File: config.mk
export PLATFORM = asap7
export DESIGN_NAME = fwd_width_adapter
export DESIGN_NICKNAME = d
export VERILOG_FILES = /design/src/rtl/fwd_width_adapter_pkg.sv /design/src/rtl/fwd_sel_delay.sv /design/src/rtl/fwd_width_adapter.sv
export SDC_FILE = /design/constraint.sdc
export NUM_CORES = 1
export LEC_CHECK = 0
export CAP_MARGIN = 30
export CORE_ASPECT_RATIO = 0.8
export CORE_MARGIN = 0.5
export CORE_UTILIZATION = 31
export CORNER = TC
export CTS_CLUSTER_DIAMETER = 20
export DETAILED_ROUTE_END_ITERATION = 7
export DONT_BUFFER_PORTS = 1
export GPL_TIMING_DRIVEN = 0
export PLACE_DENSITY = 0.46
export SLEW_MARGIN = 20
export SYNTH_ARGS = -nofsm -noshare
export SYNTH_HDL_FRONTEND = slang
export SYNTH_SLANG_ARGS = --single-unit
File: constraint.sdc
# times in ps, capacitances in fF
create_clock -name clk -period 238 [get_ports clk]
set_input_delay 47.6 -clock clk [delete_from_list [all_inputs] [get_ports clk]]
set_output_delay 47.6 -clock clk [all_outputs]
set_load 0.5 [all_outputs]
File: src/rtl/fwd_width_adapter_pkg.sv
// Shared helpers for the forwarder/packet-memory width adapter: ratio and
// select-width derivation plus the big-endian slice-index convention.
`ifndef FWD_WIDTH_ADAPTER_PKG_SV
`define FWD_WIDTH_ADAPTER_PKG_SV

// Slice k of a wide word, slice 0 in the most-significant position.
`define FWD_SLICE(data, k, mw, fw) data[(mw)-1-(k)*(fw) -: (fw)]

package fwd_width_adapter_pkg;

    function automatic int clog2(input int value);
        int r;
        r = 0;
        while ((1 << r) < value) r++;
        return r;
    endfunction

    function automatic int ratio_of(input int mem_w, input int fwd_w);
        return mem_w / fwd_w;
    endfunction

    function automatic int sel_w_of(input int mem_w, input int fwd_w);
        return clog2(mem_w / fwd_w);
    endfunction

    function automatic int slice_msb(input int k, input int mem_w, input int fwd_w);
        return mem_w - 1 - k * fwd_w;
    endfunction

endpackage

`endif

File: src/rtl/fwd_sel_delay.sv
// Fixed-depth shift register with asynchronous active-low clear; carries the
// slice select alongside the packet-memory read latency.
module fwd_sel_delay #(
    parameter int WIDTH = 1,
    parameter int DEPTH = 1
) (
    input  logic             clk,
    input  logic             rst_n,
    input  logic [WIDTH-1:0] d,
    output logic [WIDTH-1:0] q
);

    logic [WIDTH-1:0] stage_p [DEPTH];

    always_ff @(posedge clk or negedge rst_n) begin
        if (!rst_n) begin
            for (int i = 0; i < DEPTH; i++) stage_p[i] <= '0;
        end else begin
            stage_p[0] <= d;
            for (int i = 1; i < DEPTH; i++) stage_p[i] <= stage_p[i-1];
        end
    end

    assign q = stage_p[DEPTH-1];

endmodule

File: src/rtl/fwd_width_adapter.sv
// Read-path width adapter: forwarder word address -> packet-memory address,
// returning the requested big-endian slice after the memory latency.
// Optional output register: define FWD_WIDTH_ADAPTER_OREG_EN (latency MEM_LAT+1).
module fwd_width_adapter
    import fwd_width_adapter_pkg::*;
#(
    parameter int MEM_WIDTH      = 64,
    parameter int FWD_WIDTH      = 32,
    parameter int MEM_ADDR_WIDTH = 9,
    parameter int FWD_ADDR_WIDTH = 10,
    parameter int MEM_LAT        = 1
) (
    input  logic                      clk,
    input  logic                      rst_n,
    input  logic [FWD_ADDR_WIDTH-1:0] fwd_addr,
    output logic [FWD_WIDTH-1:0]      fwd_rd_data,
    output logic [MEM_ADDR_WIDTH-1:0] mem_addr,
    input  logic [MEM_WIDTH-1:0]      mem_rd_data
);

    localparam int RATIO = ratio_of(MEM_WIDTH, FWD_WIDTH);
    localparam int SEL_W = sel_w_of(MEM_WIDTH, FWD_WIDTH);

    if (MEM_WIDTH % FWD_WIDTH != 0) begin : g_chk_multiple
        $fatal(1, "MEM_WIDTH must be an integer multiple of FWD_WIDTH");
    end
    if ((RATIO & (RATIO - 1)) != 0) begin : g_chk_pow2
        $fatal(1, "MEM_WIDTH/FWD_WIDTH must be a power of two");
    end
    if (FWD_ADDR_WIDTH != MEM_ADDR_WIDTH + SEL_W) begin : g_chk_addr
        $fatal(1, "FWD_ADDR_WIDTH must equal MEM_ADDR_WIDTH + clog2(ratio)");
    end
    if (MEM_LAT < 1) begin : g_chk_lat
        $fatal(1, "MEM_LAT must be at least 1");
    end

    logic [FWD_WIDTH-1:0] rd_comb;

    if (SEL_W == 0) begin : g_pass
        assign mem_addr = fwd_addr;
        assign rd_comb  = mem_rd_data;
    end else begin : g_split
        logic [SEL_W-1:0] sel_q;

        assign mem_addr = fwd_addr[FWD_ADDR_WIDTH-1:SEL_W];

        // Select travels with the read so back-to-back addresses never see a stale slice.
        fwd_sel_delay #(
            .WIDTH (SEL_W),
            .DEPTH (MEM_LAT)
        ) u_sel_delay (
            .clk   (clk),
            .rst_n (rst_n),
            .d     (fwd_addr[SEL_W-1:0]),
            .q     (sel_q)
        );

        always_comb begin
            rd_comb = `FWD_SLICE(mem_rd_data, 0, MEM_WIDTH, FWD_WIDTH);
            for (int k = 1; k < RATIO; k++) begin
                if (sel_q == SEL_W'(k)) rd_comb = `FWD_SLICE(mem_rd_data, k, MEM_WIDTH, FWD_WIDTH);
            end
        end
    end

`ifdef FWD_WIDTH_ADAPTER_OREG_EN
    // ---- output register stage: one cycle after the select pipeline ----
    logic [FWD_WIDTH-1:0] rd_data_p1;

    always_ff @(posedge clk or negedge rst_n) begin
        if (!rst_n) rd_data_p1 <= '0;
        else        rd_data_p1 <= rd_comb;
    end

    assign fwd_rd_data = rd_data_p1;
`else
    assign fwd_rd_data = rd_comb;
`endif

endmodule

; Yosys cells after proc, flatten, opt, wreduce, memory -nomap -nowiden
; Index checks and enable logic that the tools add are counted.
; W data, S select, Z words.
[word_totals]
register_bits = 1
inputBits = 76
out_inout_bits = 41
wordCells = 2
[classes]
muxes = 1
[op_table]
columns = op, count
row1 = $mux W32, 1

; Logic depth before layout (Yosys ltp)
; Gate-level depths: netlist (run 1).
[depth]
ltp_word = 1
ltp_mapped = 3
ltp_nobuf = 2

; By module
; Synthesis (run 1) repeated with hierarchy kept, for this count alone.
[unflattened]
hier_cells = 83
hier_area_um2 = 8.121
[by_module_without_submodules]
columns = module, instances, cells_each, area_each_um2, seq_area_each_um2
row1 = fwd_width_adapter, 1, 80, 7.625, 0.000
row2 = fwd_sel_delay, 1, 3, 0.496, 0.379

; Worst setup path after synthesis (run 1)
; Ideal clock, no wire load.
[synth_path]
path_type = register to output
from = register g_split.u_sel_delay.stage_p (netlist: g_split.u_sel_delay.q)
to = output fwd_rd_data[18]
arrival_ps = 155.2
setup_slack_ps = 35.2
path_stages_with_launch = 4
n_path_buf = 1
cell_sequence = DFFASRHQNx1 > BUFx6f > AND2x2 > AO21x2
[synth_between]
elab_chain_cells = 1
[synth_lines]
columns = item, line_no
row1 = start: declaration, fwd_sel_delay.sv:13  ; logic [WIDTH-1:0] stage_p [DEPTH];
row2 = $mux W32, fwd_width_adapter.sv:61  ; if (sel_q == SEL_W'(k)) rd_comb = `FWD_SLICE(mem_rd_data, k, MEM_WIDTH, FWD_WIDTH);
row3 = end: declaration, fwd_width_adapter.sv:16  ; output logic [FWD_WIDTH-1:0] fwd_rd_data,
; Every way passes these cells.

; Worst setup path in the final report (run 1)
[layout_path]
from = register g_split.u_sel_delay.stage_p (netlist: g_split.u_sel_delay.q)
to = output fwd_rd_data[17]
; Same word-level chain as after synthesis.

==> flow_summary.yaml, run 1 <==
grt:
  grt_pass1_vias: 787
  grt_max_degree: 11
  grt-ovfl-total: 0
  grt.total_usage: 0.0536
  grt_pass1_wl_microns: 263
logic_synthesis:
  synth_nets: 158
  yosysMostFrequentCell: "AND2x2"
  yosys_warnings: 1
  synthCells: 82
  synth_common_cells: "AND2x2 (32), AO21x2 (30), BUFx2 (9)"
  synth_comb_area_leader: "compound AO/OA/AOI/OAI gates"
  synth_compound_area_frac: 0.402
  ys_ff_latch: 1
  synth-async-reset-ratio: 1.00
  ys_types: 8
  yosysTopAreaCell: "AO21x2"
  netlist.area_leader.share: 0.380
  synth_area_sq_um: 8.05
  synth_top_flop_cell: "DFFASRHQNx1"
  synth-simple-area-share: 0.348
  synth.top_cells.by_area: "AO21x2 (38%), AND2x2 (35%), BUFx6f (11%), BUFx2 (8.2%), DFFASRHQNx1 (4.7%)"
  postSynthAreaPerCell_sq_um: 0.0981
  synthAdderAreaFrac: 0
  synth-xor-area-share: 0
  ys_seq_area_frac: 0.0471
power:
  total_power_mw: 0.0392
  power_leakage_nw: 7.96
  ir_drop_mv: 0.951
  cellPowerDensity_nw_per_um2: 4370
cells_and_area:
  multi_input_area_sq_um: 6.04
  n_antenna_cell: 0
  seq_area_sq_um: 0.379
  syn_to_final_growth_pct: 11.6
  layout-drive-gt1-share: 0.951
  nets: 160
  fillers: 133
  largest_reg_flops: 1
placed_design:
  port-buffer-count: 0
  routabilityCongestion: 0.514
  dp_hpwl_microns: 185
routing:
  drt-wirelength-per-cell_microns: 1.76
  route.vias.total: 736
  drc_errors: 0
  wl_m3_microns: 68
  m4_wirelength_microns: 43
  m2_length_microns: 57
  drt_first_iter_violations: 4
  antenna_left: 0
  detail_route.vias_per_cell: 6.46
  dr.pass1.iters: 2
  route.final.wire_length_microns: 201
worst_setup_path:
  crit_slowest_cell: "DFFASRHQNx1"
  start_kind: "flip-flop"
  timing.critical_path.buf_inv: 2
  worstSetupEndpointType: "output port"
  cp_slowest_stage_delay_ps: 79
  crit_arrival_ps: 163
  path_max_fanout: 10
  cp_top_family: "flip-flops"
  crit_chain: "INVx2 -> BUFx6f -> AO21x2"
  crit_type: "reg -> out"
  required_ps: 190
sta:
  worst_slew_pin_slew_ps: 68.0
  layout_min_cycle_time_ps: 211
  final-setup-viol-count: 0
  hold_viol_final: 0
  post-route-period-util: 0.885
  tns_ps: 0
  max_freq_mhz: 4750
  slew_violations: 0
  slew_headroom: 0.788
  rsz0062_at_grt: "false"
clock_tree:
  postCtsSetupBuffers: 0
  ctsResizeCount: 0
  hold_buffers: 0
  clk_pin_slew_ps: 0.08
die:
  io_pins: 117
  fp.coreArea_sq_um: 24.3
  initial_utilization: 0.332
  die_x_microns: 6.70
  die_area_sq_um: 37.2
  row_count: 16
  die_h_microns: 5.56
status:
  status: "finished clean"
worst_hold_path:
  hp-class: "in -> async"
run:
  cap_violations: 0
metrics by stage:
| stage | hold WS, ps | util | instances | worst slack [ps] | instance area (sq um) |
|---|---|---|---|---|---|
| 5_1_grt | 26.4 | 0.370 | 114 | 22.5 | 8.98 |
| 4_1_cts | 26.5 | 0.370 | 114 | 26.8 | 8.98 |
| 3_5_place_dp | 26.5 | 0.370 | 114 | 26.3 | 8.98 |
| 2_1_floorplan | 26.4 | - | 82 | 35.2 | 8.05 |
| 6_report | 26.4 | 0.370 | 114 | 27.3 | 8.98 |
| 3_3_place_gp | 26.5 | 0.370 | 114 | 27.9 | 8.98 |
kinds of logic after synthesis:
logic type | Yosys count
AOI/OAI and AO/OA | 32
buffers and inverters | 16
DFF | 1
other | 1
and+or+nand+nor | 32
layout make-up:
type	instances	share of cell area
inverter	1	0.00649
sequential	1	0.0422
multi-input combinational	64	0.672
tap	32	0.104
buffer	15	0.170
tie	1	0.00487
power by group:
group	leakage (nW)	switching, mW	internal (mW)
Sequential	0.180	0.000633	0.00425
Combinational	7.78	0.0106	0.0238
Clock	0	0	0
Total	7.96	0.0112	0.0280
placed cells by master, fill, tap and decap left out:
cell type	n
AND2x2	32
AO21x2	30
BUFx2	9
BUFx6f	6
AO21x1	2
INVx2	1
DFFASRHQNx1	1
TIEHIx1	1
path summary, 6_finish.rpt:
path / from / to / slack [ps] / depth (start not counted)
max: g_split.u_sel_delay.q$_DFF_PN0_ / fwd_rd_data[17] / 27 / 3
min: rst_n / g_split.u_sel_delay.q$_DFF_PN0_ / 26 / 0
max in group asynchronous: rst_n / g_split.u_sel_delay.q$_DFF_PN0_ / 202 / 0
min in group clk: fwd_addr[0] / g_split.u_sel_delay.q$_DFF_PN0_ / 37 / 0
routing by layer:
layer,vias up,track usage,part of all wire
M7,-,0,0
M6,0,0,0
M5,0,0.0387,0.16
M4,64,0.0399,0.21
M3,123,0.0897,0.34
M2,289,0.100,0.28
M1,260,-,-
No activity file was read; power rests on OpenSTA's default activity.
==> inputs of run 2 (changes only) <==
- PLACE_DENSITY: 0.46 -> 0.56
==> run 2 against run 1 <==
  * Routed wire length up 4.0%
  * Utilization is the same
  * Sequential share of layout area unchanged
  * Via count is 1.5% lower
  * Total power increased by 0.22%
  * Final cell count unchanged
  * Sequential cell count unchanged
  * Highest routed layer unchanged
  * Design area unchanged
  * Setup slack lost 0.59 ps
  * Die area is the same
  * Global-route usage rose by 0.35 points
  * Sequential power about the same
==> flow_summary.yaml, run 2 (synthesis gave the netlist of run 1 again) <==
cells_and_area:
  n_antenna_cell: 0
  layout-drive-gt1-share: 0.951
  multi_input_area_sq_um: 6.04
  final_cell_mix: "AND2x2 (32), AO21x2 (30), BUFx2 (9), BUFx6f (6), AO21x1 (2)"
  nets: 160
  seq_area_sq_um: 0.379
  finalInstanceArea_sq_um: 8.98
  fillers: 139
  syn_to_final_growth_pct: 11.6
  largest_reg_flops: 1
  final_common_cell: "AND2x2"
worst_setup_path:
  crit_chain: "INVx2 -> BUFx6f -> AO21x2"
  start_kind: "flip-flop"
  cp_slowest_stage_delay_ps: 80
  required_ps: 190
  crit_arrival_ps: 164
  cp_top_family: "flip-flops"
  path_max_fanout: 10
  crit_slowest_cell: "DFFASRHQNx1"
  crit_type: "reg -> out"
  timing.critical_path.buf_inv: 2
  worstSetupEndpointType: "output port"
die:
  io_pins: 117
  fp.coreArea_sq_um: 24.3
  initial_utilization: 0.332
  row_count: 16
  die_area_sq_um: 37.2
  die_x_microns: 6.70
  die_h_microns: 5.56
sta:
  slew_headroom: 0.782
  post-route-period-util: 0.888
  rsz0062_at_grt: "false"
  final-setup-viol-count: 0
  worst_slew_pin_slew_ps: 69.8
  hold_viol_final: 0
  max_freq_mhz: 4730
  slew_violations: 0
  layout_min_cycle_time_ps: 211
  tns_ps: 0
power:
  ir_drop_mv: 0.862
  cellPowerDensity_nw_per_um2: 4370
  total_power_mw: 0.0393
  power_leakage_nw: 7.96
grt:
  grt_pass1_vias: 831
  grt.total_usage: 0.0571
  grt_pass1_wl_microns: 287
  grt_max_degree: 11
  grt-ovfl-total: 0
routing:
  route.vias.total: 725
  drt_first_iter_violations: 0
  detail_route.vias_per_cell: 6.36
  dr.pass1.iters: 1
  drc_errors: 0
  route.final.wire_length_microns: 209
  antenna_left: 0
  drt-wirelength-per-cell_microns: 1.83
placed_design:
  placed_area_sq_um: 8.98
  port-buffer-count: 0
  dp_hpwl_microns: 194
  routabilityCongestion: 0.504
status:
  status: "finished clean"
clock_tree:
  hold_buffers: 0
  clk_pin_slew_ps: 0.09
  postCtsSetupBuffers: 0
  ctsResizeCount: 0
worst_hold_path:
  hp-class: "in -> async"
run:
  cap_violations: 0
[run 2: where the power goes]
part | internal, mW | switching [mW]
logic | 0.0238 | 0.0106
clock network | 0 | 0
registers | 0.00425 | 0.000652
total | 0.0280 | 0.0113
[run 2: area by class of cell]
type,instances,share of cell area
multi-input cells,64,0.672
flip-flops and latches,1,0.0422
plain buffers,15,0.170
tie cells,1,0.00487
inverters,1,0.00649
well taps,32,0.104
[run 2: per-layer routing]
layer / vias up / wire length [microns] / track usage
M1: 260 / - / -
M2: 272 / 57 / 0.0981
M3: 123 / 74 / 0.105
M4: 70 / 43 / 0.0469
M5: 0 / 34 / 0.0337
M6: 0 / 0 / 0
M7: - / 0 / 0
[run 2: worst max path at each step]
stage,from,to,slack [ps],depth (start not counted)
final,g_split.u_sel_delay.q$_DFF_PN0_,fwd_rd_data[28],27,3
after global routing,g_split.u_sel_delay.q$_DFF_PN0_,fwd_rd_data[25],21,3
after CTS,g_split.u_sel_delay.q$_DFF_PN0_,fwd_rd_data[25],25,3
after detailed placement,g_split.u_sel_delay.q$_DFF_PN0_,fwd_rd_data[25],25,3
after global placement,g_split.u_sel_delay.q$_DFF_PN0_,fwd_rd_data[25],26,3
after floorplan,g_split.u_sel_delay.q$_DFF_PN0_,fwd_rd_data[18],35,3
[run 2: metrics by stage]
step / hold WS [ps] / utilization / std cells / setup slack, ps
3_5_place_dp: 26.5 / 0.370 / 114 / 25.5
3_3_place_gp: 26.5 / 0.370 / 114 / 26.5
6_report: 26.4 / 0.370 / 114 / 26.7
5_1_grt: 26.4 / 0.370 / 114 / 20.8
4_1_cts: 26.5 / 0.370 / 114 / 25.2
2_1_floorplan: 26.4 / - / 82 / 35.2
